The PDK used here is IHP SG13G2 with a modified .lib file: the timing, capacitance and power values were changed, while the .lef, .gds and wire RC files are unchanged. All results below are for the modified .lib, and differ from what the original PDK gives.

File: config.mk
export PLATFORM = ihp-sg13g2
export DESIGN_NAME = elevator_req_scheduler
export DESIGN_NICKNAME = d
export VERILOG_FILES = /design/src/rtl/elevator_req_scheduler.sv
export SDC_FILE = /design/constraint.sdc
export NUM_CORES = 1
export LEC_CHECK = 0
export ABC_AREA = 1
export BUFFER_PORTS_ARGS = -buffer_cell sg13g2_buf_2
export CORE_MARGIN = 18
export CORE_UTILIZATION = 35
export DETAILED_ROUTE_END_ITERATION = 10
export GPL_ROUTABILITY_DRIVEN = 0
export LIB_FILES = /design/modified/sg13g2_stdcell_typ_1p20V_25C.lib
export RECOVER_POWER = 50
export SETUP_SLACK_MARGIN = 0.05
export SLEW_MARGIN = 10
export SYNTH_ARGS = -nofsm -noshare
export SYNTH_HDL_FRONTEND = slang
export SYNTH_SLANG_ARGS = --single-unit
File: constraint.sdc
create_clock -name clk -period 0.9 [get_ports clk]
set_input_delay 0.135 -clock clk [delete_from_list [all_inputs] [get_ports clk]]
set_output_delay 0.135 -clock clk [all_outputs]
set_load 0.02 [all_outputs]
File: src/rtl/elevator_req_scheduler.sv
// SCAN (collective, direction-preserving) request scheduler: gathers floor requests into a
// pending set and hands the next target floor to the elevator FSM.
module elevator_req_scheduler #(
   parameter  int FLOORS_NUM = 5,
   localparam int FW         = (FLOORS_NUM > 1) ? $clog2(FLOORS_NUM) : 1
) (
   input  logic                  clk,
   input  logic                  rst,
   input  logic [FLOORS_NUM-1:0] floor_req,
   input  logic [FW-1:0]         curr_floor,
   input  logic [FLOORS_NUM-1:0] request_done,
   output logic [FW-1:0]         req_floor,
   output logic [FLOORS_NUM-1:0] pending,
   output logic                  dir_up,
   output logic                  dir_down,
   output logic                  ack_here
);

   typedef enum logic [1:0] {
      SCH_IDLE = 2'd0,
      SCH_UP   = 2'd1,
      SCH_DOWN = 2'd2
   } sch_state_t;

   sch_state_t            state_q, state_d;
   logic [FLOORS_NUM-1:0] pending_q, pending_d;
   logic [FW-1:0]         req_floor_q, req_floor_d;
   logic                  ack_here_q, ack_here_d;

   logic [FLOORS_NUM-1:0] idle_here;
   logic                  door_open;
   logic                  up_vld, dn_vld;
   logic [FW-1:0]         up_idx, dn_idx;
   logic [FW-1:0]         dist_up, dist_dn;

   assign door_open = (request_done != '0);

   // A request for the floor we are idling at is absorbed instead of becoming pending.
   always_comb begin
      idle_here = '0;
      for (int i = 0; i < FLOORS_NUM; i++) begin
         idle_here[i] = (state_q == SCH_IDLE) && !door_open && (curr_floor == FW'(i));
      end
   end

   // Descending scan leaves the lowest pending floor above curr_floor.
   always_comb begin
      up_vld = 1'b0;
      up_idx = '0;
      for (int i = FLOORS_NUM - 1; i >= 0; i--) begin
         if (pending_q[i] && (FW'(i) > curr_floor)) begin
            up_vld = 1'b1;
            up_idx = FW'(i);
         end
      end
   end

   // Ascending scan leaves the highest pending floor below curr_floor.
   always_comb begin
      dn_vld = 1'b0;
      dn_idx = '0;
      for (int i = 0; i < FLOORS_NUM; i++) begin
         if (pending_q[i] && (FW'(i) < curr_floor)) begin
            dn_vld = 1'b1;
            dn_idx = FW'(i);
         end
      end
   end

   assign dist_up = up_idx - curr_floor;
   assign dist_dn = curr_floor - dn_idx;

   always_comb begin
      pending_d  = (pending_q | floor_req) & ~request_done & ~idle_here;
      ack_here_d = |(floor_req & idle_here);
   end

   always_comb begin
      state_d     = state_q;
      req_floor_d = req_floor_q;
      if (door_open) begin
         // Pinning the target to the open-door floor keeps the FSM parked until we retarget.
         req_floor_d = curr_floor;
      end else begin
         case (state_q)
            SCH_IDLE: begin
               if (up_vld && dn_vld) begin
                  if (dist_dn < dist_up) begin
                     state_d     = SCH_DOWN;
                     req_floor_d = dn_idx;
                  end else begin
                     state_d     = SCH_UP;
                     req_floor_d = up_idx;
                  end
               end else if (up_vld) begin
                  state_d     = SCH_UP;
                  req_floor_d = up_idx;
               end else if (dn_vld) begin
                  state_d     = SCH_DOWN;
                  req_floor_d = dn_idx;
               end else begin
                  req_floor_d = curr_floor;
               end
            end
            SCH_UP: begin
               if (up_vld) begin
                  req_floor_d = up_idx;
               end else if (dn_vld) begin
                  state_d     = SCH_DOWN;
                  req_floor_d = dn_idx;
               end else begin
                  state_d     = SCH_IDLE;
                  req_floor_d = curr_floor;
               end
            end
            SCH_DOWN: begin
               if (dn_vld) begin
                  req_floor_d = dn_idx;
               end else if (up_vld) begin
                  state_d     = SCH_UP;
                  req_floor_d = up_idx;
               end else begin
                  state_d     = SCH_IDLE;
                  req_floor_d = curr_floor;
               end
            end
            default: begin
               state_d     = SCH_IDLE;
               req_floor_d = curr_floor;
            end
         endcase
      end
   end

   always_ff @(posedge clk) begin
      if (rst) begin
         state_q     <= SCH_IDLE;
         pending_q   <= '0;
         req_floor_q <= '0;
         ack_here_q  <= 1'b0;
      end else begin
         state_q     <= state_d;
         pending_q   <= pending_d;
         req_floor_q <= req_floor_d;
         ack_here_q  <= ack_here_d;
      end
   end

   assign req_floor = req_floor_q;
   assign pending   = pending_q;
   assign dir_up    = (state_q == SCH_UP);
   assign dir_down  = (state_q == SCH_DOWN);
   assign ack_here  = ack_here_q;

endmodule

File: ihp-sg13g2_excerpts/config.mk
# Some lines of ihp-sg13g2/config.mk
# The design's config.mk overrides what is set with ?=.
export DONT_USE_CELLS += \
sg13g2_lgcp_1 \
sg13g2_sighold \
sg13g2_slgcp_1 \
sg13g2_dfrbp_2
export IO_PLACER_V ?= Metal2
export IO_PLACER_H ?= Metal3
export MIN_ROUTING_LAYER    ?= Metal2
export MAX_ROUTING_LAYER    ?= Metal5
File: ihp-sg13g2_excerpts/tech.lef
# Some lines of ihp-sg13g2/lef/sg13g2_tech.lef
LAYER Metal2
  TYPE ROUTING ;
  DIRECTION VERTICAL ;
  PITCH 0.48 ;
  WIDTH 0.20 ;
END Metal2
LAYER Metal3
  TYPE ROUTING ;
  DIRECTION HORIZONTAL ;
  PITCH 0.42 ;
  WIDTH 0.20 ;
END Metal3
LAYER Metal4
  TYPE ROUTING ;
  DIRECTION VERTICAL ;
  PITCH 0.48 ;
  WIDTH 0.20 ;
END Metal4
LAYER Metal5
  TYPE ROUTING ;
  DIRECTION HORIZONTAL ;
  PITCH 0.42 ;
  WIDTH 0.20 ;
END Metal5
# Some lines of ihp-sg13g2/lef/sg13g2_stdcell.lef
SITE CoreSite
  CLASS CORE ;
  SIZE 0.48 BY 3.78 ;
END CoreSite
File: ihp-sg13g2_excerpts/setRC.tcl
# Some lines of ihp-sg13g2/setRC.tcl
# Resistance in kohm and capacitance in pF, per um of wire. Final timing uses extracted values instead.
set_layer_rc -layer Metal2 -resistance 2.53519E-03 -capacitance 1.69121E-04
set_layer_rc -layer Metal3 -resistance 1.54329E-03 -capacitance 1.82832E-04
set_layer_rc -layer Metal4 -resistance 6.31424E-04 -capacitance 1.66454E-04
set_layer_rc -layer Metal5 -resistance 6.84051E-04 -capacitance 8.57431E-05
set_wire_rc -signal -resistance 2.07259E-03 -capacitance 1.73072E-04
set_wire_rc -clock -resistance 2.48603E-03 -capacitance 1.44812E-04
File: ihp-sg13g2_excerpts/modified/cells.lib
/* Modified .lib (not the original IHP SG13G2 values) */
/* An excerpt, not the whole library; the values are the modified ones that the flow read. It holds,
   for a selection of cell families, the type with the most total area after synthesis (run 1). It
   also covers part of the worst setup path after synthesis (run 1). Delay tables are given for some
   arcs of that path, cut to the rows and columns near its slews and loads. Of an arc's conditions,
   only those that set its delay on the path are kept. Further tables are examples, with their first
   few index points only. Everything else is left out. */
/* /design/modified/sg13g2_stdcell_typ_1p20V_25C.lib (modified) */
library (sg13g2_stdcell_typ_1p20V_25C) {
  delay_model : table_lookup;
  capacitive_load_unit (1,pf);
  leakage_power_unit : "1pW";
  time_unit : "1ns";
  voltage_unit : "1V";
  nom_voltage : 1.2;
  power_lut_template (POWER_7x7ds1) {
    variable_1 : input_transition_time;
    variable_2 : total_output_net_capacitance;
  }
  lu_table_template (TIMING_DELAY_7x7ds1) {
    variable_1 : input_net_transition;
    variable_2 : total_output_net_capacitance;
  }
  power_lut_template (passive_POWER_7x1ds1) {
    variable_1 : input_transition_time;
  }
  cell (sg13g2_a21o_1) {
    area : 12.7008;
    pin (X) {
      direction : "output";
      function : "((A1*A2)+B1)";
      timing () {
        related_pin : "B1";
        timing_sense : positive_unate;
        timing_type : combinational;
        when : "(A1 * !A2)";
        cell_fall (TIMING_DELAY_7x7ds1) {
          index_1 ("0.0186, 0.0966");
          index_2 ("0.001, 0.0234, 0.039");
          values ( \
            "0.0603939, 0.103685, 0.12777", \
            "0.0821085, 0.125648, 0.149947" \
          );
        }
      }
    }
    pin (A1) {
      direction : "input";
      capacitance : 0.00274476;
    }
    pin (A2) {
      direction : "input";
      capacitance : 0.00283541;
    }
    pin (B1) {
      direction : "input";
      capacitance : 0.00265795;
    }
  }
  cell (sg13g2_a21oi_1) {
    area : 9.072;
    cell_leakage_power : 69.831;
    pin (Y) {
      direction : "output";
      function : "!((A1*A2)+B1)";
    }
    pin (A1) {
      direction : "input";
      capacitance : 0.00304406;
    }
    pin (A2) {
      direction : "input";
      capacitance : 0.00307998;
    }
    pin (B1) {
      direction : "input";
      capacitance : 0.00290707;
    }
  }
  cell (sg13g2_and3_2) {
    area : 12.7008;
    cell_leakage_power : 136.777;
    pin (X) {
      direction : "output";
      function : "(A*B*C)";
      timing () {
        related_pin : "A";
        timing_sense : positive_unate;
        timing_type : combinational;
        cell_rise (TIMING_DELAY_7x7ds1) {
          index_1 ("0.0186, 0.0966, 0.174");
          index_2 ("0.001, 0.0468, 0.078");
          values ( \
            "0.0593913, 0.106339, 0.130598", \
            "0.0777436, 0.125044, 0.149128", \
            "0.092299, 0.140428, 0.164584" \
          );
        }
      }
    }
    pin (A) {
      direction : "input";
      capacitance : 0.00232456;
    }
    pin (B) {
      direction : "input";
      capacitance : 0.0022968;
    }
    pin (C) {
      direction : "input";
      capacitance : 0.00230033;
    }
  }
  cell (sg13g2_buf_8) {
    area : 23.5872;
    cell_leakage_power : 845.082;
    pin (X) {
      direction : "output";
      function : "A";
      timing () {
        related_pin : "A";
        timing_sense : positive_unate;
        timing_type : combinational;
        cell_fall (TIMING_DELAY_7x7ds1) {
          index_1 ("0.0186, 0.0966");
          index_2 ("0.001, 0.1872");
          values ( \
            "0.0535847, 0.109296", \
            "0.0851683, 0.141908" \
          );
        }
      }
    }
    pin (A) {
      direction : "input";
      capacitance : 0.00702394;
    }
  }
  cell (sg13g2_dfrbpq_1) {
    area : 48.9888;
    cell_leakage_power : 342.046;
    pin (Q) {
      direction : "output";
      function : "IQ";
      timing () {
        related_pin : "CLK";
        timing_sense : non_unate;
        timing_type : rising_edge;
        cell_rise (TIMING_DELAY_7x7ds1) {
          index_1 ("0.0186, 0.0966");
          index_2 ("0.0234, 0.039");
          values ( \
            "0.163951, 0.196005", \
            "0.192179, 0.224319" \
          );
        }
      }
    }
    pin (CLK) {
      direction : "input";
      capacitance : 0.00221574;
      internal_power () {
        rise_power (passive_POWER_7x1ds1) {
          index_1 ("0.0186, 0.0966");
          values ( \
            "0.0112677, 0.0108737" \
          );
        }
      }
    }
    pin (D) {
      direction : "input";
      capacitance : 0.0011357;
    }
    pin (RESET_B) {
      direction : "input";
      capacitance : 0.00406933;
    }
    ff (IQ,IQN) {
      clear : "RESET_B'";
      clocked_on : "CLK";
      next_state : "D";
    }
  }
  cell (sg13g2_inv_1) {
    area : 5.4432;
    cell_leakage_power : 37.1719;
    pin (Y) {
      direction : "output";
      function : "!(A)";
      timing () {
        related_pin : "A";
        timing_sense : negative_unate;
        timing_type : combinational;
        cell_rise (TIMING_DELAY_7x7ds1) {
          index_1 ("0.0186, 0.0966, 0.174");
          index_2 ("0.001, 0.0234, 0.039");
          values ( \
            "0.0119275, 0.0492402, 0.0743195", \
            "0.0231034, 0.0738798, 0.0999584", \
            "0.0286864, 0.0933974, 0.122517" \
          );
        }
      }
      internal_power () {
        related_pin : "A";
        rise_power (POWER_7x7ds1) {
          index_1 ("0.0186, 0.0966, 0.174");
          index_2 ("0.001, 0.0234");
          values ( \
            "0.0018676, 0.00240161", \
            "0.00186704, 0.00210435", \
            "0.00209272, 0.00203583" \
          );
        }
      }
    }
    pin (A) {
      direction : "input";
      capacitance : 0.00275275;
    }
  }
  cell (sg13g2_nand2_1) {
    area : 7.2576;
    cell_leakage_power : 69.8712;
    pin (Y) {
      direction : "output";
      function : "!(A*B)";
      internal_power () {
        related_pin : "B";
        rise_power (POWER_7x7ds1) {
          index_1 ("0.0186, 0.0966");
          index_2 ("0.001, 0.0234, 0.039");
          values ( \
            "0.00163043, 0.00175375, 0.00173312", \
            "0.00150292, 0.00163996, 0.00164431" \
          );
        }
      }
    }
    pin (A) {
      direction : "input";
      capacitance : 0.00239532;
    }
    pin (B) {
      direction : "input";
      capacitance : 0.00247184;
    }
  }
  cell (sg13g2_nand3b_1) {
    area : 12.7008;
    pin (Y) {
      direction : "output";
      function : "!(!A_N*B*C)";
      timing () {
        related_pin : "A_N";
        timing_sense : positive_unate;
        timing_type : combinational;
        cell_fall (TIMING_DELAY_7x7ds1) {
          index_1 ("0.0186, 0.0966");
          index_2 ("0.001, 0.0234");
          values ( \
            "0.0494963, 0.139137", \
            "0.0700108, 0.159664" \
          );
        }
      }
    }
    pin (A_N) {
      direction : "input";
      capacitance : 0.00184472;
    }
    pin (B) {
      direction : "input";
      capacitance : 0.00246766;
    }
    pin (C) {
      direction : "input";
      capacitance : 0.00248157;
    }
  }
  cell (sg13g2_nor2_1) {
    area : 7.2576;
    cell_leakage_power : 47.2664;
    pin (Y) {
      direction : "output";
      function : "!(A+B)";
    }
    pin (A) {
      direction : "input";
      capacitance : 0.0022501;
    }
    pin (B) {
      direction : "input";
      capacitance : 0.0021601;
    }
  }
  cell (sg13g2_nor2_2) {
    area : 10.8864;
    pin (Y) {
      direction : "output";
      function : "!(A+B)";
      timing () {
        related_pin : "B";
        timing_sense : negative_unate;
        timing_type : combinational;
        cell_fall (TIMING_DELAY_7x7ds1) {
          index_1 ("0.0186, 0.0966");
          index_2 ("0.001, 0.0234");
          values ( \
            "0.0160033, 0.0385644", \
            "0.031293, 0.0705103" \
          );
        }
      }
    }
    pin (A) {
      direction : "input";
      capacitance : 0.00429446;
    }
    pin (B) {
      direction : "input";
      capacitance : 0.0041472;
    }
  }
  cell (sg13g2_o21ai_1) {
    area : 9.072;
    cell_leakage_power : 83.5824;
    pin (Y) {
      direction : "output";
      function : "!((A1+A2)*B1)";
      timing () {
        related_pin : "A1";
        timing_sense : negative_unate;
        timing_type : combinational;
        cell_rise (TIMING_DELAY_7x7ds1) {
          index_1 ("0.0186, 0.0966, 0.174");
          index_2 ("0.001, 0.0234");
          values ( \
            "0.0641678, 0.214682", \
            "0.0915344, 0.245791", \
            "0.109329, 0.272414" \
          );
        }
      }
    }
    pin (A1) {
      direction : "input";
      capacitance : 0.00259609;
    }
    pin (A2) {
      direction : "input";
      capacitance : 0.00257226;
    }
    pin (B1) {
      direction : "input";
      capacitance : 0.00247142;
    }
  }
  cell (sg13g2_or4_1) {
    area : 14.5152;
    cell_leakage_power : 99.2872;
    pin (X) {
      direction : "output";
      function : "(A+B+C+D)";
      timing () {
        related_pin : "A";
        timing_sense : positive_unate;
        timing_type : combinational;
        cell_rise (TIMING_DELAY_7x7ds1) {
          index_1 ("0.0186, 0.0966, 0.174");
          index_2 ("0.001, 0.0234, 0.039");
          values ( \
            "0.0466095, 0.0946618, 0.125149", \
            "0.0763347, 0.124281, 0.154779", \
            "0.0968753, 0.145674, 0.176061" \
          );
        }
      }
    }
    pin (A) {
      direction : "input";
      capacitance : 0.00201852;
    }
    pin (B) {
      direction : "input";
      capacitance : 0.00194778;
    }
    pin (C) {
      direction : "input";
      capacitance : 0.00192222;
    }
    pin (D) {
      direction : "input";
      capacitance : 0.00185819;
    }
  }
  cell (sg13g2_tiehi) {
    area : 7.2576;
    cell_leakage_power : 42.3883;
    pin (L_HI) {
      direction : "output";
      function : "1";
    }
  }
}
Results with the modified .lib:
* The excerpt's cells in the synthesized netlist (run 1)
** Cells by type
- dfrbpq_1 :: count 11, area 538.9 um2
- nand2_1 :: count 52, area 377.4 um2
- inv_1 :: count 26, area 141.5 um2
- nor2_1 :: count 14, area 101.6 um2
- a21oi_1 :: count 10, area 90.7 um2
- or4_1 :: count 4, area 58.1 um2
- a21o_1 :: count 4, area 50.8 um2
- o21ai_1 :: count 5, area 45.4 um2
- nand3b_1 :: count 2, area 25.4 um2
- buf_8 :: count 1, area 23.6 um2
- nor2_2 :: count 2, area 21.8 um2
- and3_2 :: count 1, area 12.7 um2
- tiehi :: count 1, area 7.3 um2
- types not in the excerpt (14) :: count 56, area 560.6 um2
- total :: count 189, area 2055.7 um2

* Worst setup path after synthesis (run 1), arc by arc
OpenSTA, ideal clock, no wires.
** Launch
- Path type :: flip-flop to flip-flop
- Clock arrival at the launching flip-flop :: 0.0000 ns
** Arc by arc
- dfrbpq_1 :: arc CLK -> Q, edge in and out rise -> rise, input transition 0.0000 ns, load capacitance 0.0363 pF, cell delay 0.1838 ns, arrival at the output 0.1838 ns
- nand3_1 :: arc B -> Y, edge in and out rise -> fall, input transition 0.1146 ns, load capacitance 0.0069 pF, cell delay 0.0794 ns, arrival at the output 0.2631 ns
- buf_8 :: arc A -> X, edge in and out fall -> fall, input transition 0.0586 ns, load capacitance 0.0212 pF, cell delay 0.0759 ns, arrival at the output 0.3390 ns
- nand3b_1 :: arc C -> Y, edge in and out fall -> rise, input transition 0.0211 ns, load capacitance 0.0070 pF, cell delay 0.0324 ns, arrival at the output 0.3714 ns
- nor2_2 :: arc B -> Y, edge in and out rise -> fall, input transition 0.0322 ns, load capacitance 0.0171 pF, cell delay 0.0370 ns, arrival at the output 0.4083 ns
- nand3_1 :: arc C -> Y, edge in and out fall -> rise, input transition 0.0341 ns, load capacitance 0.0024 pF, cell delay 0.0271 ns, arrival at the output 0.4354 ns
- nand3_1 :: arc A -> Y, edge in and out rise -> fall, input transition 0.0212 ns, load capacitance 0.0054 pF, cell delay 0.0464 ns, arrival at the output 0.4818 ns
- a21o_1 :: arc B1 -> X, edge in and out fall -> fall, input transition 0.0449 ns, load capacitance 0.0070 pF, cell delay 0.0794 ns, arrival at the output 0.5611 ns
- nand3b_1 :: arc A_N -> Y, edge in and out fall -> fall, input transition 0.0264 ns, load capacitance 0.0018 pF, cell delay 0.0549 ns, arrival at the output 0.6160 ns
- nand2b_1 :: arc A_N -> Y, edge in and out fall -> fall, input transition 0.0294 ns, load capacitance 0.0031 pF, cell delay 0.0494 ns, arrival at the output 0.6654 ns
- a21oi_1 :: arc A1 -> Y, edge in and out fall -> rise, input transition 0.0221 ns, load capacitance 0.0011 pF, cell delay 0.0327 ns, arrival at the output 0.6981 ns
** At the end point
- Arrival time :: 0.6981 ns
- Data required time :: 0.8116 ns
- Path slack :: 0.1135 ns

Results with the modified .lib:
==> metrics.txt, run 1 <==
Mapped Cells between 150 and 200; Via Count 1,397; die area approximately 0.013 mm²; synthesized area 0.002056 mm²; Metal2 WL between 2000 and 3000 µm; crit-path cells nor2b_2, nand2_2, nand2_2, nand3_1, nand2_1, nand2_2, nand2_2, nand2b_2, nand3_1, nand2_1, nand2_1, nand2_1, nand2_2, a21oi_2; initial antenna violation count 0; pwr/cell area between 400 and 500 mW/mm²; CTS Buf Count 3; WP data required 960 ps; Setup WS post-layout about 81 ps; Fill cells approximately 370; clock slew at reported path FFs ~40 ps; P&R area growth vs syn 36.01%; boundary pin count 26; Netlist cell types 27; number of buffers added on ports 25; register area share after synthesis 26.21%; fin crit share approximately nine tenths; DR DRC count 0; Metal3 Wirelength ~1900 µm; max-fanout violation count 0; TAP cells 0; Core ar. slightly below 0.006 mm²; first-pass GRT wire length 7581 µm; dpl hpwl around 4000 µm; status complete, no violations; f_max roughly 1.2 GHz; share of layout cells above drive strength 1 23.70%; max-slew violations 0; vias per cell 5.174; Clock Skew 3.731 ps; vias in the first global route approximately 1.3k; Post-CTS Hold Buffers 0; Max-slew headroom 93.20%; RSZ-0062 raised after global routing yes; Rows 20; R2R Setup Slk 80 ps; Design Area, Final between 0.002 and 0.003 mm²; Synth area leader dfrbpq_1; dpl cell area 0.002567 mm²; #FFs+latches synth 11; Pleak between 100 and 150 nW; Post-Route Setup TNS 0 ps; Metal4 wire len around 130 µm; Setup crit end kind flip-flop; Die Ht roughly 110 µm; worst reg-to-reg path cell count 14; hold depth 4; Max clock buf depth 2; Worst-Margin Slew approximately 170 ps; worst flop-to-flop path endpoint req_floor[0]; syn avg cell area approximately 11 µm²; Slowest-stage cell, CP dfrbpq_2; crit-path max cell delay 140 ps; CP Max Fanout 4; # diodes 0; count of final hold-check violations 0; CTS Sinks 11; CTS H-tree depth 1; largest net degree at the start of global routing 9; Syn. warnings 1; overall routing resource usage ~5.3%; Area contributors post-synth dfrbpq_1, nand2_1, nand3_1, inv_1, nor2_1; crit path buf inv count 0; die width between 100 and 150 µm; worst-skew pair later-pin latency ~140 ps; FF-to-FF Start pending[1]; DR WL/cell 17.86 µm; fin crit period around 820 ps; top-count cell post-synth nand2_1; CTS root buffer buf_4; Synth top area share a little over a quarter; initial drt markers between 60 and 70; # setup viols final 0; CTS tree done; Top FF cell, synth dfrbpq_1; peak supply drop around 7500 µV; Initial Util approximately 36%; Worst Setup Start Kind flip-flop; DP Worst Slack -40.63 ps; Commonest cells post-synth nand2_1, inv_1, nand3_1, nor2_1, dfrbpq_1; CP top delay family simple AND/OR/NAND/NOR gates; Hold Crit Start request_done[1]; max-cap violations 0; WS Path Type flip-flop to flip-flop; GRT Residual Overflow 0; Hold Crit Class primary input to flip-flop; Critical Path AT a little under 900 ps; DRT Pass-1 Iters 4; Crit path top cell by count nand2_2; Detailed Route WL a little under 5000 µm; remaining antenna violation count 0; nets about 290; WHS Endpoint pending[1]
cell families (layout without fill, tap and decap cells):
family / Yosys count / count (layout) / synth area share [%]
and+or+nand+nor: 121 / 121 / 50.66
AOI/OAI and AO/OA: 24 / 24 / 12.62
other: 1 / 11 / 0.3530
buffers and inverters: 32 / 103 / 10.15
DFF: 11 / 11 / 26.21
per-layer routing:
| metal | global-route usage [%] | vias to the layer above | share of wire (%) |
|---|---|---|---|
| Metal5 | 0 | - | 0 |
| Metal4 | 0 | 0 | 2.7 |
| Metal3 | 7.975 | 26 | 40 |
| Metal2 | 13.80 | 602 | 57 |
| Metal1 | - | 769 | - |
worst min-delay path, stage by stage:
cell	delay [ps]
buf_2	50
nor3_1	30
nand2_1	20
inv_1	10
worst max path at each step:
stage	depth (start not counted)	from	end	slack [ps]
floorplan	10	pending[4]	state_q[0]	110
global placement	16	curr_floor[2]	req_floor[1]	-50
detailed placement	14	curr_floor[1]	req_floor[0]	-40
CTS	14	pending[1]	req_floor[1]	60
global route	12	pending[4]	req_floor[0]	5
finish	14	pending[1]	req_floor[0]	80
area by class of cell:
type	count	area (µm²)	share of cell area, %
Inverter	30	177.8	6.360
Timing Repair Buffer	69	567.9	20.31
Tie cell	11	79.83	2.855
Sequential cell	11	546.1	19.53
Multi-Input combinational cell	145	1372	49.06
Clock buffer	4	52.62	1.882
cell usage in the layout (no fill, tap or decap):
master,instances
a21o_1,4
a21oi_1,9
a21oi_2,5
a221oi_1,1
and2_1,1
and3_2,1
buf_1,49
buf_2,17
buf_4,6
buf_8,1
dfrbpq_1,7
dfrbpq_2,4
inv_1,26
inv_2,2
inv_4,2
nand2_1,41
nand2_2,20
nand2b_1,5
nand2b_2,1
nand3_1,23
nand3b_1,2
nand4_1,1
nor2_1,14
nor2_2,2
nor2b_2,1
nor3_1,3
nor4_2,2
o21ai_1,5
or4_1,4
tiehi,11
registers in the layout, summed over array words and instances, names as in the netlist:
signal / count
ack_here: 1
pending: 5
req_floor: 3
state_q: 2
repair_timing:
action | in CTS | in global routing
endpoints found under the setup margin | 5 | 7
pin swaps | 0 | 13
hold endpoints to repair | 0 | 0
setup buffers | 0 | 11
resized for setup | 2 | 22
per-stage QoR:
stage               hold slack (ps)  utilization (%)  std cells   power, W
floorplan                     203.4                -        199  0.0008865
global placement              221.7            44.50        255  0.0009956
detailed placement            221.9            44.50        255  0.0009984
CTS                           117.7            45.50        259   0.001237
global route                  120.5            48.46        270   0.001326
finish                        124.2            48.46        270   0.001254
power by group:
group / internal (W) / switching, W / total [W]
clock: 0.000125 / 0.000105 / 0.000231
sequential: 0.000698 / 0.00000562 / 0.000704
combinational: 0.000138 / 0.000182 / 0.000320
No activity file was read; power rests on OpenSTA's default activity.
==> run 2, diff against run 1 <==
==> constraint.sdc (replaced) <==
create_clock -name clk -period 1 [get_ports clk]
set_input_delay 0.15 -clock clk [delete_from_list [all_inputs] [get_ports clk]]
set_output_delay 0.15 -clock clk [all_outputs]
set_load 0.02 [all_outputs]
Results with the modified .lib:
==> run 2 against run 1 <==
  * Sequential share of layout area is 2.5 points higher
  * Worst setup slack better by 81 ps
  * Cell area is 13% lower
  * Power is 15% lower
  * Critical path depth stayed put
  * Global-route usage is 0.39 points lower
  * Clock power is 16% lower
  * Combinational power is 25% lower
  * Core utilization is 6.1 points lower
  * Sequential power is 10% lower
==> metrics.txt, run 2 (synthesized netlist as in run 1, its figures left out) <==
max-fanout violation count 0 (unchanged); worst flop-to-flop path endpoint req_floor[0]; initial drt markers 56 (-14%); Core ar. 0.005770 mm² (unchanged); overall routing resource usage 4.875% (-0.39 points); CP Max Fanout 4 (unchanged); combinational share of power 22.5% (-3.0 points); initial antenna violation count 0 (unchanged); CTS Sinks 11 (unchanged); nets 253 (-12%); peak supply drop 6640 µV (-11%); largest net degree at the start of global routing 9 (unchanged); CTS Buf Count 3 (unchanged); Crit path top cell by count nand2_1; most frequent cells in the layout nand2_1, inv_1, nand3_1, buf_1, buf_2; vias in the first global route 1,262 (-5.9%); R2R Setup Slk 160 ps (+80 ps); final non-filler cell total 237 (-12%); WP data required 1050 ps (+90 ps); share of total power in the clock network 18.3% (about the same); Stages on worst setup path 14 (unchanged); hold depth 4 (unchanged); # setup viols final 0 (unchanged); number of buffers added on ports 25 (unchanged); boundary pin count 26 (unchanged); clock slew at reported path FFs 40 ps (about the same); Inst Count DP 231 (-9.4%); Metal3 Wirelength 1831 µm (-5.1%); Via Count 1,251 (-10%); Largest register FFs 5 (unchanged); WS Path Type flip-flop to flip-flop; worst reg-to-reg path cell count 14 (unchanged); remaining antenna violation count 0 (unchanged); DR WL/cell 18.33 µm (+2.6%); Post-Route Setup TNS 0 ps (unchanged); Max-slew headroom 92.90% (-0.30 points); fin crit share 83.77% (-7.2 points); fin crit period 837.7 ps (+18.79 ps); Hold Worst Slack 138.6 ps (+14.44 ps); Hold Crit Start request_done[1]; CTS root buffer buf_4; Int Pwr 0.0008331 W (-13%); crit-path max cell delay 160 ps (+20 ps); Critical Path AT 890 ps (+20 ps); # diodes 0 (unchanged); worst-skew pair later-pin latency 140 ps (about the same); DR DRC count 0 (unchanged); CTS tree done; Die Ht 112.6 µm (unchanged); Detailed Route WL 4345 µm (-9.9%); Worst Setup Start Kind flip-flop; dpl hpwl 3715 µm (-6.2%); Metal4 wire len 61 µm (-54%); DRT Pass-1 Iters 4 (unchanged); WHS Endpoint pending[1]; Clock Skew 4.942 ps (+1.211 ps); pwr/cell area 436.0 mW/mm² (-2.8%); Pleak 157.7 nW (+5.7%); f_max 1.194 GHz (-2.2%); CTS H-tree depth 1 (unchanged); Rows 20 (unchanged); count of final hold-check violations 0 (unchanged); FF-to-FF Start pending[1]; max-cap violations 0 (unchanged); P&R area growth vs syn 18.98%; Setup crit end kind flip-flop; crit-path cells nor2b_2, nand2_1, nand2_1, nand3_1, nand2_1, nand2_1, nand2_1, nand2b_2, nand3_1, nand2_1, nand2_1, nand2_1, nand2_2, a21oi_2; Hold Crit Class primary input to flip-flop; die area 0.01269 mm² (unchanged); commonest non-fill, non-tap cell in the layout nand2_1; Slowest-stage cell, CP dfrbpq_1; die width 112.6 µm (unchanged); first-pass GRT wire length 7200 µm (-5.0%); CP top delay family simple AND/OR/NAND/NOR gates; GRT Residual Overflow 0 (unchanged); crit path buf inv count 0 (unchanged); Reg power frac 59.2% (+3.1 points); RSZ-0062 raised after global routing yes; switching share of total power 21.85% (-1.5 points); Sw Pwr 0.0002330 W (-20%); status complete, no violations; Initial Util 35.63% (unchanged); Metal2 WL 2452 µm (-11%); Max clock buf depth 2 (unchanged); Worst-Margin Slew 178.1 ps (+7.622 ps); TAP cells 0 (unchanged); max-slew violations 0 (unchanged); share of layout cells above drive strength 1 18.14% (-5.6 points); vias per cell 5.278 (+2.0%)
run 2: worst max-delay path by stage:
stage | to | start | slack [ps]
after CTS | state_q[1] | pending[1] | 140
after floorplan | state_q[0] | pending[4] | 210
after global routing | req_floor[0] | curr_floor[1] | 50
final | req_floor[0] | pending[1] | 160
after detailed placement | req_floor[1] | curr_floor[1] | 20
after global placement | state_q[1] | curr_floor[1] | 30
run 2: stage by stage:
| stage | setup slack, ps | instance area (µm²) | util, % | total power [W] |
|---|---|---|---|---|
| after global placement | 28.18 | 2390 | 41.42 | 0.0008762 |
| final | 162.3 | 2446 | 42.39 | 0.001066 |
| after detailed placement | 22.09 | 2390 | 41.42 | 0.0008767 |
| after CTS | 144.0 | 2442 | 42.33 | 0.001073 |
| after global routing | 47.31 | 2446 | 42.39 | 0.001127 |
| after floorplan | 213.5 | 2128 | - | 0.0007978 |
run 2: final cells by class:
type                    instances  area [µm²]
clock buffers                   4       52.62
fillers                       400        3324
inverters                      30       177.8
multi-input cells             145        1305
flip-flops and latches         11       538.9
tie cells                      11       79.83
repair buffers                 36       292.1
run 2: layer usage:
metal   vias up  part of all wire, %  GRT usage [%]
Metal1      706                    -              -
Metal2      531                   56          12.38
Metal3       14                   42          7.686
Metal4        0                  1.4              0
Metal5        -                    0              0
run 2: power groups by stage:
stage                     Clock [W]  Combinational (W)  Sequential, W
after floorplan                   0           0.000152       0.000646
after global placement            0           0.000239       0.000637
after detailed placement          0           0.000239       0.000637
after CTS                  0.000202           0.000240       0.000631
after global routing       0.000219           0.000276       0.000632
final                      0.000195           0.000240       0.000631
run 2: what timing repair did:
item                                   4_1_cts  5_1_grt
setup buffers                                0        2
gates resized for setup                      0        1
hold buffers                                 0        0
setup endpoints to repair                    0        2
endpoints found under the hold margin        0        0
run 2: worst register-to-register path: stages (launching register included):
cell and delay (ps):
dfrbpq_1 160, nor2b_2 100, nand2_1 40, nand2_1 30, nand3_1 80, nand2_1 40, nand2_1 30, nand2_1 30
nand2b_2 60, nand3_1 50, nand2_1 20, nand2_1 20, nand2_1 30, nand2_2 30, a21oi_2 30
